===== config.mk =====
export PLATFORM = asap7
export DESIGN_NAME = mem_arbiter
export DESIGN_NICKNAME = d
export VERILOG_FILES = /design/src/rtl/mem_arbiter.sv
export SDC_FILE = /design/constraint.sdc
export NUM_CORES = 1
export LEC_CHECK = 0
export BUFFER_PORTS_ARGS = -buffer_cell BUFx2_ASAP7_75t_R
export CAP_MARGIN = 20
export CELL_PAD_IN_SITES_DETAIL_PLACEMENT = 1
export CELL_PAD_IN_SITES_GLOBAL_PLACEMENT = 1
export CORE_MARGIN = 2
export CORE_UTILIZATION = 34
export CORNER = TC
export DETAILED_ROUTE_END_ITERATION = 6
export GPL_TIMING_DRIVEN = 0
export PLACE_DENSITY_LB_ADDON = 0.1
export SLEW_MARGIN = 20
export SYNTH_ARGS = -nofsm -noshare
export SYNTH_HDL_FRONTEND = slang
export SYNTH_SLANG_ARGS = --single-unit

===== constraint.sdc =====
# times in ps, capacitances in fF
create_clock -name clock -period 290 [get_ports clock]
set_clock_uncertainty 15 [all_clocks]
set_input_delay 58 -clock clock [delete_from_list [all_inputs] [get_ports clock]]
set_output_delay 58 -clock clock [all_outputs]
set_load 1 [all_outputs]

===== src/rtl/mem_arbiter.sv =====
// Shares one 32-bit memory port between the LSU and the IFU. Reads are aborted
// if they run past a timeout. Define MEM_ARB_RR_EN for round-robin; the default is fixed LSU priority.
module mem_arbiter #(
  parameter int TIMEOUT_CYCLES = 255
) (
  input  logic        clock,
  input  logic        reset,
  input  logic [31:0] io_lsu_addr,
  input  logic        io_lsu_w_req,
  input  logic [31:0] io_lsu_w_data,
  input  logic        io_lsu_r_req,
  output logic [31:0] io_lsu_r_data,
  output logic        io_lsu_done,
  output logic        io_lsu_err,
  output logic        io_lsu_busy,
  input  logic [31:0] io_ifu_addr,
  input  logic        io_ifu_r_req,
  output logic [31:0] io_ifu_r_data,
  output logic        io_ifu_done,
  output logic        io_ifu_err,
  output logic        io_ifu_busy,
  output logic [31:0] io_mem_addr,
  output logic        io_mem_w_req,
  output logic [31:0] io_mem_w_data,
  output logic        io_mem_r_req,
  input  logic [31:0] io_mem_r_data,
  input  logic        io_mem_r_valid
);

  typedef enum logic [1:0] {IDLE, WRITE, LSU_RD, IFU_RD} state_t;

  localparam logic [15:0] TIMEOUT_LAST = 16'(TIMEOUT_CYCLES - 1);

  state_t      state;
  state_t      state_next;
  logic [31:0] addr_reg;
  logic [31:0] data_reg;
  logic [15:0] wait_count;
  logic        lsu_req;
  logic        lsu_pick;
  logic        grant_lsu;
  logic        grant_ifu;
  logic        timed_out;

  assign lsu_req = io_lsu_w_req | io_lsu_r_req;

`ifdef MEM_ARB_RR_EN
  // last_ifu remembers who was granted most recently; it resets to IFU so the LSU wins first.
  logic last_ifu;

  assign lsu_pick = lsu_req & (~io_ifu_r_req | last_ifu);

  always_ff @(posedge clock) begin
    if (reset) begin
      last_ifu <= 1'b1;
    end else if (grant_lsu) begin
      last_ifu <= 1'b0;
    end else if (grant_ifu) begin
      last_ifu <= 1'b1;
    end
  end
`else
  assign lsu_pick = lsu_req;
`endif

  assign grant_lsu = (state == IDLE) & lsu_pick;
  assign grant_ifu = (state == IDLE) & io_ifu_r_req & ~lsu_pick;
  assign timed_out = (wait_count == TIMEOUT_LAST);

  always_ff @(posedge clock) begin
    if (reset) begin
      state      <= IDLE;
      addr_reg   <= '0;
      data_reg   <= '0;
      wait_count <= '0;
    end else begin
      state <= state_next;
      if (grant_lsu) begin
        addr_reg <= io_lsu_addr;
        data_reg <= io_lsu_w_data;
      end else if (grant_ifu) begin
        addr_reg <= io_ifu_addr;
        data_reg <= '0;
      end
      // The counter is cleared while idle, so every read starts counting from zero.
      if (state == IDLE) begin
        wait_count <= '0;
      end else if (!io_mem_r_valid) begin
        wait_count <= wait_count + 16'd1;
      end
    end
  end

  always_comb begin
    state_next    = state;
    io_mem_w_req  = 1'b0;
    io_mem_r_req  = 1'b0;
    io_lsu_done   = 1'b0;
    io_lsu_err    = 1'b0;
    io_lsu_r_data = '0;
    io_ifu_done   = 1'b0;
    io_ifu_err    = 1'b0;
    io_ifu_r_data = '0;
    case (state)
      IDLE: begin
        if (grant_lsu) begin
          state_next = io_lsu_w_req ? WRITE : LSU_RD;
        end else if (grant_ifu) begin
          state_next = IFU_RD;
        end
      end
      WRITE: begin
        io_mem_w_req = 1'b1;
        io_lsu_done  = 1'b1;
        state_next   = IDLE;
      end
      LSU_RD: begin
        io_mem_r_req = 1'b1;
        if (io_mem_r_valid) begin
          io_lsu_done   = 1'b1;
          io_lsu_r_data = io_mem_r_data;
          state_next    = IDLE;
        end else if (timed_out) begin
          io_lsu_done = 1'b1;
          io_lsu_err  = 1'b1;
          state_next  = IDLE;
        end
      end
      IFU_RD: begin
        io_mem_r_req = 1'b1;
        if (io_mem_r_valid) begin
          io_ifu_done   = 1'b1;
          io_ifu_r_data = io_mem_r_data;
          state_next    = IDLE;
        end else if (timed_out) begin
          io_ifu_done = 1'b1;
          io_ifu_err  = 1'b1;
          state_next  = IDLE;
        end
      end
      default: state_next = IDLE;
    endcase
  end

  assign io_lsu_busy   = lsu_req & ~io_lsu_done;
  assign io_ifu_busy   = io_ifu_r_req & ~io_ifu_done;
  assign io_mem_addr   = addr_reg;
  assign io_mem_w_data = data_reg;

endmodule


# Yosys cells after proc, flatten, opt, wreduce, memory -nomap -nowiden
# Cells that the tools add are included.
# op_classes
n_mux	22
order_cmp	0
reduce_logical	5
n_div	0
n_shift	0
n_eq_ne	6
n_addsub	1
multipliers	0
n_bitwise	9
# op_table
operator	n
2-to-1 mux 32 bit	7
adder 16 x 1 -> 16 bit (second input constant)	1
== test 16 x 8 -> 1 bit (second input constant)	1
2-to-1 mux 2 bit	5
2-to-1 mux 1 bit	8
case mux 2 bit (3 select lines)	1
AND 1 bit	5
== test 2 bit (second input constant)	2
OR reduction 2 bit	2
inequality test 3 x 1 -> 1 bit (second input constant)	1
inequality test 3 bit (second input constant)	1
NOT 1 bit	3
== test 2 x 1 -> 1 bit (second input constant)	1
logical NOT 2 bit	1
case mux 1 bit (2 select lines)	1
AND reduction 2 bit	1
nonzero test 2 bit	1
bitwise OR 1 bit	1
# totals
input_bits	134
n_memories	0
latchBits	0
ram_bits	0
mem_bits_ro	0
word_cells	47
ff_bits	82

# Longest topological paths before layout
# Gate-level depths: netlist of the first run.
# depth
depth_word	6
depth_mapped	6

# Least setup slack after synthesis of the first run
# OpenSTA, ideal clock, no wires.
# synth_path
path_type	input -> register
from	input io_mem_r_valid
to	register wait_count[10]
arrival_ps	251.9
t_required_ps	260.1
setup_ps	14.9
setup_slack_ps	8.2
path_stages	6
cell_sequence	BUFx3 > OR5x1 > BUFx3 > OR4x1 > XOR2x2 > AND2x4
# synth_rtl
item	line_no	text
from (decl)	27	input logic io_mem_r_valid
to (signal assigned)	89	wait_count <= wait_count + 16'd1;
to (decl)	38	logic [15:0] wait_count;

# Final worst setup path of the first run
# layout_path
from	register wait_count[13]
to	output io_lsu_done
# layout_via
elab_chain_cells	4
# layout_lines
item	line_no	text
== test 16 x 8 -> 1 bit	68	assign timed_out = (wait_count == TIMEOUT_LAST);
2-to-1 mux 1 bit	123	end else if (timed_out) begin
2-to-1 mux 1 bit	n/a	
case mux 1 bit (2 select lines)	104	case (state)
to (decl)	13	output logic io_lsu_done,
# No other way between the ends.

==> results.md, run 1 <==
| Quantity | Reported | Unit |
| --- | --- | --- |
| Worst setup slack after layout | -61.2 | ps |
| XOR/XNOR Fraction of Synth Area | 0.0101 | - |
| Unrepaired setup endpoints after global routing | true | - |
| Global-route wire length before repair | 3.55 | mm |
| Most utilized layer in the global route result | M3 | - |
| CTS tree | done | - |
| All-layer global routing usage | 0.0892 | - |
| Failing checks | setup timing | - |
| Most common library cell in the layout ignoring fill and taps | BUFx2 | - |
| Final non-filler cell area | 98.7 | um2 |
| Die W | 17.7 | um |
| Area used by multi-input combinational logic | 32.7 | um2 |
| Slack of the worst reg-to-reg path | -12 | ps |
| I/O Pins | 270 | - |
| Worst Hold Class | input pin to register | - |
| Fraction of post-synthesis cell area in the top cell type by area | 0.375 | - |
| Fmax | 2850 | MHz |
| # DRC | 0 | - |
| Critical Path, Cell by Cell | AND4x1 > AND5x1 > AOI21x1 > BUFx6f > OAI21x1 > BUFx3 | - |
| CTS H-tree lvls | 3 | - |
| Reg2Reg Capture Point | io_mem_addr[23]$_SDFFE_PP0P_ | - |
| Chip Height | 17.7 | um |
| Ratio of total power to cell area | 10700 | nW/um2 |
| Worst setup EP type | output pin | - |
| Most area-consuming cells after synthesis | DFFHQNx1, AND3x1, AOI211x1 | - |
| Cell count after synthesis | 531 | - |
| Hold path startpoint | io_lsu_w_data[11] | - |
| Number of library cell types mapped by synthesis | 24 | - |
| Routability Congestion | 0.583 | - |
| Final antenna-violating net count | 0 | - |
| Reported leakage power | 99.5 | nW |
| Ys Warns | 1 | - |
| Placement-stage cell area | 86.1 | um2 |
| Port Buffer Count | 267 | - |
| Latest clock arrival within the worst-skew pair | 65 | ps |
| Inserted Diodes | 0 | - |
| Clock-pin slew on the worst setup and hold paths | 26 | ps |
| Clock Sinks | 82 | - |
| Area of the core | 184 | um2 |
| Vias per Instance | 6.51 | - |
| Cell type with the largest total area after synthesis | DFFHQNx1 | - |
| M2 Resource Use GR | 0.166 | - |
| Most frequent cells in the layout | BUFx2, INVx1, BUFx3, DFFHQNx1, AND3x1 | - |
| Area occupied by registers | 23.9 | um2 |
| Cell area after technology mapping | 63.7 | um2 |
| Post-synthesis share of cell area spent on and, or, nand and nor gates | 0.257 | - |
| Number of instances on the worst hold path | 3 | - |
| Initial detailed-routing violation count | 178 | - |
| Share of cells above drive strength 1 | 0.552 | - |
| First-pass detailed-route iteration total | 4 | - |
| Flip-flop and latch count after synthesis | 82 | - |
| Worst-path fanout max | 3 | - |
| Final min period | 351 | ps |
| Final Util | 0.537 | - |
| Setup violators final | 103 | - |
| Wirelength per Cell | 2.51 | um |
| Post-synthesis to final-layout area growth | 55.0 | % |
| Start-to-end type of the worst setup path | register to output pin | - |
| Dominant combinational cell family by area after synthesis | simple AND/OR/NAND/NOR gates | - |
| Pin count of the biggest net entering global routing | 14 | - |
| GR Layer Usage M3 | 0.168 | - |
| FFs w/ async S/R, synth | 0 | - |
| Launching element type of the critical path | register | - |
| Portion of the post-synthesis area used by sequential elements | 0.375 | - |
| Clock root buffer | BUFx4 | - |
| Largest incremental delay on the critical path | 59 | ps |
| Final global-route overflow total | 0 | - |
| DIE AREA | 313 | um2 |
| Max-cap check violation count | 0 | - |
| Via count of the first global-routing pass | 6163 | - |
| Floorplan row count | 50 | - |
| VDD IR max | 4.16 | mV |
| Maximum clock insertion buffer count | 2 | - |
| Synthesized-area fraction occupied by ao, oa, aoi and oai cells | 0.234 | - |
| Cell count of the worst reg-to-reg path | 9 | - |
| CP max-delay cell | DFFHQNx1 | - |
| Vias post-DR | 6292 | - |
| Worst R2R Start | state[1]$_SDFFE_PP0P_ | - |
| Adder-cell share of the synthesized area | 0 | - |
| Post-Route Hold Slack | 14.6 | ps |
| Initial cell density of the core | 0.347 | - |
| Endpoint of the worst hold path | io_mem_w_data[11]$_SDFFE_PP0P_ | - |
| HPWL after detailed placement | 1.90 | mm |
| GRT M4 Usage | 0.0572 | - |
| Filler Cell Count | 1414 | - |
| Total negative slack for setup checks | -2842 | ps |
| Required time at the worst-slack endpoint | 217 | ps |
| Status | complete, but fails checks | - |
| Worst slew pin tran | 56.5 | ps |
| Avg Inst Size Synth | 0.120 | um2 |
| Syn_nets | 665 | - |
| Portion of the clock cycle consumed by the worst path in the final layout | 1.21 | - |
| Slew Viols, Final | 0 | - |
| CTS Buf Count | 9 | - |
| Tightest slew margin relative to the limit | 0.823 | - |
| Final WL | 2.42 | mm |
| Number of nets in the layout | 995 | - |
| Arrival time at the worst endpoint | 278 | ps |
| Primary flip-flop cell chosen by synthesis mapping | DFFHQNx1 | - |
| Number of failing hold endpoints at the final stage | 0 | - |
[synth_stat cells (5+ instances only)]
cell type  instances
NOR2x1             6
OA211x2           37
DFFHQNx1          82
AO32x1            33
OR2x2              5
INVx1            103
OR3x1              8
BUFx3              5
BUFx2             40
NAND2x1           39
AND2x2            41
OAI21x1            7
AND3x1            76
AOI211x1          32
[critical path, delay by kind of cell, from the launching register on]
kind            cells  cell delay, ps
compound gates      2              30
buf+inv             2              44
flops               1              59
simple gates        2              78
[per-layer routing]
metal  wire length [um]  vias to the layer above
M4                  285                      193
M2                  826                     3221
M7                    0                        -
M5                  204                        0
M1                    -                     2460
M6                    0                        0
M3                 1110                      418
[logic make-up after synthesis]
logic type	count (synthesis)
DFF	82
and+or+nand+nor	185
buffers and inverters	148
xor gates and xnor gates	4
AOI/OAI and AO/OA	112
[what timing repair did]
item / CTS / global route
hold endpoints to repair: 0 / 1
resized for setup: 105 / 77
hold buffers: 0 / 1
cloned: 7 / 5
pin swaps: 51 / 42
endpoints found under the setup margin: 74 / 139
setup buffers: 23 / 18
[cell type report]
class | instances | share of cell area
timing repair buffer | 318 | 0.274
tap | 100 | 0.0295
buffer | 44 | 0.0504
multi-input combinational | 303 | 0.332
clock buffer | 16 | 0.0263
sequential | 82 | 0.242
inverter | 103 | 0.0461
[how the worst max path moves through the flow]
stage	slack, ps	depth (start not counted)	end	start
5_1_grt	-73	6	io_lsu_done	wait_count[13]$_SDFFE_PP0N_
3_3_place_gp	-13	5	io_lsu_busy	wait_count[13]$_SDFFE_PP0N_
4_1_cts	-65	5	io_lsu_busy	wait_count[13]$_SDFFE_PP0N_
2_1_floorplan	8	6	wait_count[10]$_SDFFE_PP0N_	io_mem_r_valid
6_report	-61	6	io_lsu_done	wait_count[13]$_SDFFE_PP0N_
3_5_place_dp	-16	5	io_lsu_busy	wait_count[13]$_SDFFE_PP0N_
[power breakdown]
part | switching [W] | internal (W) | total (W)
sequential | 0.0000178 | 0.000382 | 0.000400
clock | 0.000117 | 0.000177 | 0.000294
combinational | 0.000163 | 0.000199 | 0.000363
[state kept, by name, summed over array words and instances (netlist names)]
name           count
io_mem_addr       32
io_mem_w_data     32
state              2
wait_count        16
[metrics by stage]
stage                     setup slack, ps  cells  power [W]
after floorplan                      8.18    531   0.000592
after global placement              -13.3    898   0.000698
after detailed placement            -15.9    898   0.000701
after CTS                           -64.6    944    0.00101
after global routing                -73.4    966    0.00109
final                               -61.2    966    0.00106
Power figures use the tool's default switching activity.
==> inputs of run 2 (changes only) <==
CORE_UTILIZATION = 37   (was 34)
clock period = 440 ps   (was 290 ps; I/O delays follow)
==> run 2 against run 1 <==
  * Highest routed layer unchanged
  * The flow now finishes without violations
  * Worst hold slack improved by 17 ps
  * First-iteration DRC count shrank 36%
  * Die area decreased by 6.3%
  * Largest power group unchanged
  * Setup slack better by 93 ps
  * Cell count fell by 5.8%
  * Register-to-register slack gained 150 ps
  * Critical endpoint is now io_lsu_busy
==> results.md, run 2 (same netlist as run 1, synthesis figures left out) <==
| Quantity | Reported | Unit | Delta |
| --- | --- | --- | --- |
| HPWL after detailed placement | 1.87 | mm | -1.6% |
| First-pass detailed-route iteration total | 3 | - | -1 |
| Worst setup EP type | output pin | - |  |
| DIE AREA | 293 | um2 | -6.3% |
| Total negative slack for setup checks | 0 | ps | +2842 ps |
| Launching element type of the critical path | register | - |  |
| Final antenna-violating net count | 0 | - | unchanged |
| Area of the core | 169 | um2 | -7.8% |
| Vias per Instance | 6.60 | - | +1.3% |
| Worst-path fanout max | 6 | - | +3 |
| Tightest slew margin relative to the limit | 0.778 | - | -0.0452 |
| Maximum clock insertion buffer count | 2 | - | unchanged |
| Unrepaired setup endpoints after global routing | false | - |  |
| Final global-route overflow total | 0 | - | unchanged |
| I/O Pins | 270 | - | unchanged |
| Die W | 17.1 | um | -3.2% |
| Quantity of gates resized following cts | 0 | - | -100% |
| CTS Buf Count | 9 | - | unchanged |
| Initial cell density of the core | 0.376 | - | +0.0294 |
| Required time at the worst-slack endpoint | 337 | ps | +120 ps |
| Inserted Diodes | 0 | - | unchanged |
| Post-synthesis to final-layout area growth | 39.2 | % |  |
| Clock Sinks | 82 | - | unchanged |
| Worst Hold Class | input pin to register | - |  |
| Number of nets in the layout | 943 | - | -5.2% |
| Floorplan row count | 48 | - | -4.0% |
| Vias post-DR | 6007 | - | -4.5% |
| Via count of the first global-routing pass | 5958 | - | -3.3% |
| Initial detailed-routing violation count | 114 | - | -36% |
| Pin count of the biggest net entering global routing | 15 | - | +1 |
| Final non-filler cell area | 88.7 | um2 | -10% |
| Chip Height | 17.1 | um | -3.2% |
| Filler Cell Count | 1315 | - | -7.0% |
| Placement-stage cell area | 86.0 | um2 | -0.14% |
| Post-CTS setup buffers | 0 | - | -100% |
| Clock root buffer | BUFx4 | - |  |
| Wirelength per Cell | 2.44 | um | -2.5% |
| CTS tree | done | - |  |
| Final min period | 409 | ps |  |
| Post-Route Hold Slack | 31.9 | ps | +17.3 ps |
| Arrival time at the worst endpoint | 306 | ps | +27 ps |
| Latest clock arrival within the worst-skew pair | 64 | ps | about the same |
| Slew Viols, Final | 0 | - | unchanged |
| Portion of the clock cycle consumed by the worst path in the final layout | 0.929 | - |  |
| Hold bufs inserted after CTS | 0 | - | unchanged |
| All-layer global routing usage | 0.0888 | - | -0.000418 |
| Ratio of total power to cell area | 7340 | nW/um2 | -31% |
| Most frequent cells in the layout | BUFx2, INVx1, DFFHQNx1, AND3x1, AND2x2 | - |  |
| Clock-pin slew on the worst setup and hold paths | 27 | ps | about the same |
| Share of cells above drive strength 1 | 0.514 | - | -0.0384 |
| Routability Congestion | 0.582 | - | -0.19% |
| # DRC | 0 | - | unchanged |
| Most common library cell in the layout ignoring fill and taps | BUFx2 | - |  |
| Final WL | 2.22 | mm | -8.2% |
| Number of failing hold endpoints at the final stage | 0 | - | unchanged |
| Max-cap check violation count | 0 | - | unchanged |
| Final Util | 0.524 | - | -0.0138 |
| Start-to-end type of the worst setup path | register to output pin | - |  |
| Worst slew pin tran | 71.0 | ps | +14.5 ps |
| Setup violators final | 0 | - | -100% |
| CTS H-tree lvls | 3 | - | unchanged |
| Port Buffer Count | 267 | - | unchanged |
| Fmax | 2450 | MHz |  |
| Reported leakage power | 78.4 | nW | -21% |
| VDD IR max | 2.58 | mV | -38% |
| Global-route wire length before repair | 3.35 | mm | -5.7% |
| Status | finished clean | - |  |
[run 2: layout make-up]
type	count	area, um2	share of cell area
inverter	103	4.51	0.0508
multi-input combinational	301	31.9	0.360
buffer	45	3.35	0.0378
clock buffer	14	2.51	0.0283
clock inverter	2	0.190	0.00214
sequential	82	23.9	0.270
tap	96	2.80	0.0316
timing repair buffer	267	19.5	0.220
[run 2: metrics by stage]
stage,total power [W],std cells,setup WS [ps]
finish,0.000651,910,31.3
detailed placement,0.000462,894,97.4
global route,0.000672,910,21.3
global placement,0.000459,894,99.0
CTS,0.000656,910,28.4
floorplan,0.000390,531,128
[run 2: where the power goes]
group | internal, W | switching [W]
Clock | 0.000119 | 0.0000819
Sequential | 0.000252 | 0.0000120
Combinational | 0.0000929 | 0.0000938
[run 2: critical path: stages, from the launching register on]
cell and delay (ps):
DFFHQNx1 69, AND4x1 40, AND5x1 44, AOI21x1 25, OA211x2 41, BUFx2 21
[run 2: routing by layer]
metal  wire, um  global-route usage
M4          299              0.0548
M3          972               0.165
M2          752               0.170
M5          198              0.0478
M7            0                   0
M6            0                   0
[run 2: path summary, 6_finish.rpt]
| check | start | to | slack [ps] | depth (start not counted) |
|---|---|---|---|---|
| worst max-delay path | wait_count[13]$_SDFFE_PP0N_ | io_lsu_busy | 31 | 5 |
| worst min-delay path | reset | io_mem_addr[1]$_SDFFE_PP0P_ | 32 | 2 |
| worst max register to register | wait_count[0]$_SDFFE_PP0N_ | wait_count[10]$_SDFFE_PP0N_ | 141 | 5 |
| worst min register to register | io_mem_addr[7]$_SDFFE_PP0P_ | io_mem_addr[7]$_SDFFE_PP0P_ | 43 | 1 |
==> inputs of run 3 (changes only) <==
RECOVER_POWER = 100   (was default)
==> run 3 against run 2 <==
  * First-iteration DRC count did not move
  * Register-to-register slack worse by 6 ps
  * Clock-buffer cell count unchanged
  * Sequential cell count stayed put
  * Setup slack about the same
  * Sequential power barely moved
  * Critical path type unchanged
  * Largest cell class unchanged
==> results.md, run 3 (same netlist as run 1, synthesis figures left out) <==
| Quantity | Reported | Unit | Delta |
| --- | --- | --- | --- |
| Status | finished clean | - |  |
| M2 Resource Use GR | 0.170 | - | unchanged |
| Hold path startpoint | reset | - |  |
| Largest incremental delay on the critical path | 69 | ps | about the same |
| Worst R2R Start | wait_count[0]$_SDFFE_PP0N_ | - |  |
| Vias post-DR | 6007 | - | unchanged |
| Vias per Instance | 6.60 | - | unchanged |
| Quantity of gates resized following cts | 0 | - | unchanged |
| Number of instances on the worst hold path | 2 | - | unchanged |
| Number of failing hold endpoints at the final stage | 0 | - | unchanged |
| Global-route wire length before repair | 3.35 | mm | unchanged |
| DIE AREA | 293 | um2 | unchanged |
| Arrival time at the worst endpoint | 306 | ps | about the same |
| Most utilized layer in the global route result | M2 | - |  |
| # DRC | 0 | - | unchanged |
| Worst slew pin tran | 71.0 | ps | unchanged |
| Reg2Reg Capture Point | wait_count[10]$_SDFFE_PP0N_ | - |  |
| Post-CTS setup buffers | 0 | - | unchanged |
| Wirelength per Cell | 2.44 | um | unchanged |
| Final WL | 2.22 | mm | unchanged |
| Latest clock arrival within the worst-skew pair | 64 | ps | about the same |
| Setup violators final | 0 | - | unchanged |
| HPWL after detailed placement | 1.87 | mm | unchanged |
| Routability Congestion | 0.582 | - | unchanged |
| Total negative slack for setup checks | 0 | ps | unchanged |
| Share of cells above drive strength 1 | 0.514 | - | unchanged |
| Required time at the worst-slack endpoint | 337 | ps | about the same |
| First-pass detailed-route iteration total | 3 | - | unchanged |
| Area of the core | 169 | um2 | unchanged |
| Top Family by Delay on Critical Path | simple AND/OR/NAND/NOR gates | - |  |
| Final min period | 409 | ps | +0.00710 ps |
| Start-to-end type of the worst setup path | register to output pin | - |  |
| Cell count of the worst reg-to-reg path | 5 | - | unchanged |
| Max-cap check violation count | 0 | - | unchanged |
| Fmax | 2450 | MHz | about the same |
| Final antenna-violating net count | 0 | - | unchanged |
| Die W | 17.1 | um | unchanged |
| Unrepaired setup endpoints after global routing | false | - |  |
| GR Layer Usage M3 | 0.165 | - | unchanged |
| Chip Height | 17.1 | um | unchanged |
| Launch point of the worst path | wait_count[13]$_SDFFE_PP0N_ | - |  |
| CTS tree | done | - |  |
| Worst setup EP type | output pin | - |  |
| All-layer global routing usage | 0.0888 | - | unchanged |
| Tightest slew margin relative to the limit | 0.778 | - | unchanged |
| Area used by multi-input combinational logic | 31.9 | um2 | unchanged |
| Total power draw | 0.000651 | W | about the same |
| Hold bufs inserted after CTS | 0 | - | unchanged |
| Pin count of the biggest net entering global routing | 15 | - | unchanged |
| GRT M4 Usage | 0.0548 | - | unchanged |
| Via count of the first global-routing pass | 5958 | - | unchanged |
| Worst Hold Class | input pin to register | - |  |
| Clock-pin slew on the worst setup and hold paths | 27 | ps | about the same |
| Portion of the clock cycle consumed by the worst path in the final layout | 0.929 | - | about the same |
| CTS H-tree lvls | 3 | - | unchanged |
| Number of nets in the layout | 943 | - | unchanged |
| Critical Path, Cell by Cell | AND4x1 > AND5x1 > AOI21x1 > OA211x2 > BUFx2 | - |  |
| VDD IR max | 2.58 | mV | about the same |
| CTS Buf Count | 9 | - | unchanged |
| Most frequent cells in the layout | BUFx2, INVx1, DFFHQNx1, AND3x1, AND2x2 | - |  |
| Inserted Diodes | 0 | - | unchanged |
| Maximum clock insertion buffer count | 2 | - | unchanged |
| Initial cell density of the core | 0.376 | - | unchanged |
| CP max-delay cell | DFFHQNx1 | - |  |
| Final Util | 0.523 | - | about the same |
| Final global-route overflow total | 0 | - | unchanged |
| Port Buffer Count | 267 | - | unchanged |
| Slew Viols, Final | 0 | - | unchanged |
| Ratio of total power to cell area | 7340 | nW/um2 | about the same |
| Area occupied by registers | 23.9 | um2 | unchanged |
| Most common library cell in the layout ignoring fill and taps | BUFx2 | - |  |
| Clock root buffer | BUFx4 | - |  |
| Slack of the worst reg-to-reg path | 135 | ps | -6 ps |
| Clock Sinks | 82 | - | unchanged |
| Launching element type of the critical path | register | - |  |
| Floorplan row count | 48 | - | unchanged |
| Worst-path fanout max | 6 | - | unchanged |
| Reported leakage power | 78.3 | nW | -0.13% |
| Post-Route Hold Slack | 31.9 | ps | unchanged |
| Filler Cell Count | 1312 | - | -0.23% |
| Endpoint of the worst hold path | io_mem_addr[1]$_SDFFE_PP0P_ | - |  |
| Buffering stage count on the worst path with inverters included | 1 | - | unchanged |
| I/O Pins | 270 | - | unchanged |
| Initial detailed-routing violation count | 114 | - | unchanged |
| Post-synthesis to final-layout area growth | 39.1 | % | about the same |
[run 3: cell count changes in the layout (fill, tap and decap cells not counted)]
cell,change
BUFx2,+2
BUFx3,-2
[run 3: metrics by stage]
step	area (um2)	instances	setup WS, ps
global placement	86.0	894	99.0
finish	88.6	910	31.3
global route	88.6	910	21.3
detailed placement	86.0	894	97.4
CTS	88.7	910	28.4
floorplan	63.7	531	128
[run 3: layout make-up]
cell class | count | share of cell area
Buffer | 45 | 0.0375
Clock buffer | 14 | 0.0283
Clock inverter | 2 | 0.00214
Inverter | 103 | 0.0508
Multi-Input combinational cell | 301 | 0.360
Sequential cell | 82 | 0.270
Tap cell | 96 | 0.0316
Timing Repair Buffer | 267 | 0.220
[run 3: how the worst max path moves through the flow]
stage	depth (start not counted)	end	slack, ps
CTS	5	io_lsu_busy	28
detailed placement	5	io_lsu_busy	97
global placement	5	io_lsu_busy	99
finish	5	io_lsu_busy	31
floorplan	6	wait_count[10]$_SDFFE_PP0N_	128
global route	5	io_lsu_busy	21
[run 3: power by group]
part / switching (W) / internal [W] / total [W] / leakage, nW
clock network: 0.0000819 / 0.000119 / 0.000201 / 3.83
logic: 0.0000937 / 0.0000927 / 0.000187 / 56.0
registers: 0.0000120 / 0.000252 / 0.000264 / 18.4
total: 0.000188 / 0.000463 / 0.000651 / 78.3
[run 3: per-layer routing]
layer	share of wire	wire, um
M7	0	0
M6	0	0
M5	0.089	198
M4	0.13	299
M3	0.44	972
M2	0.34	752
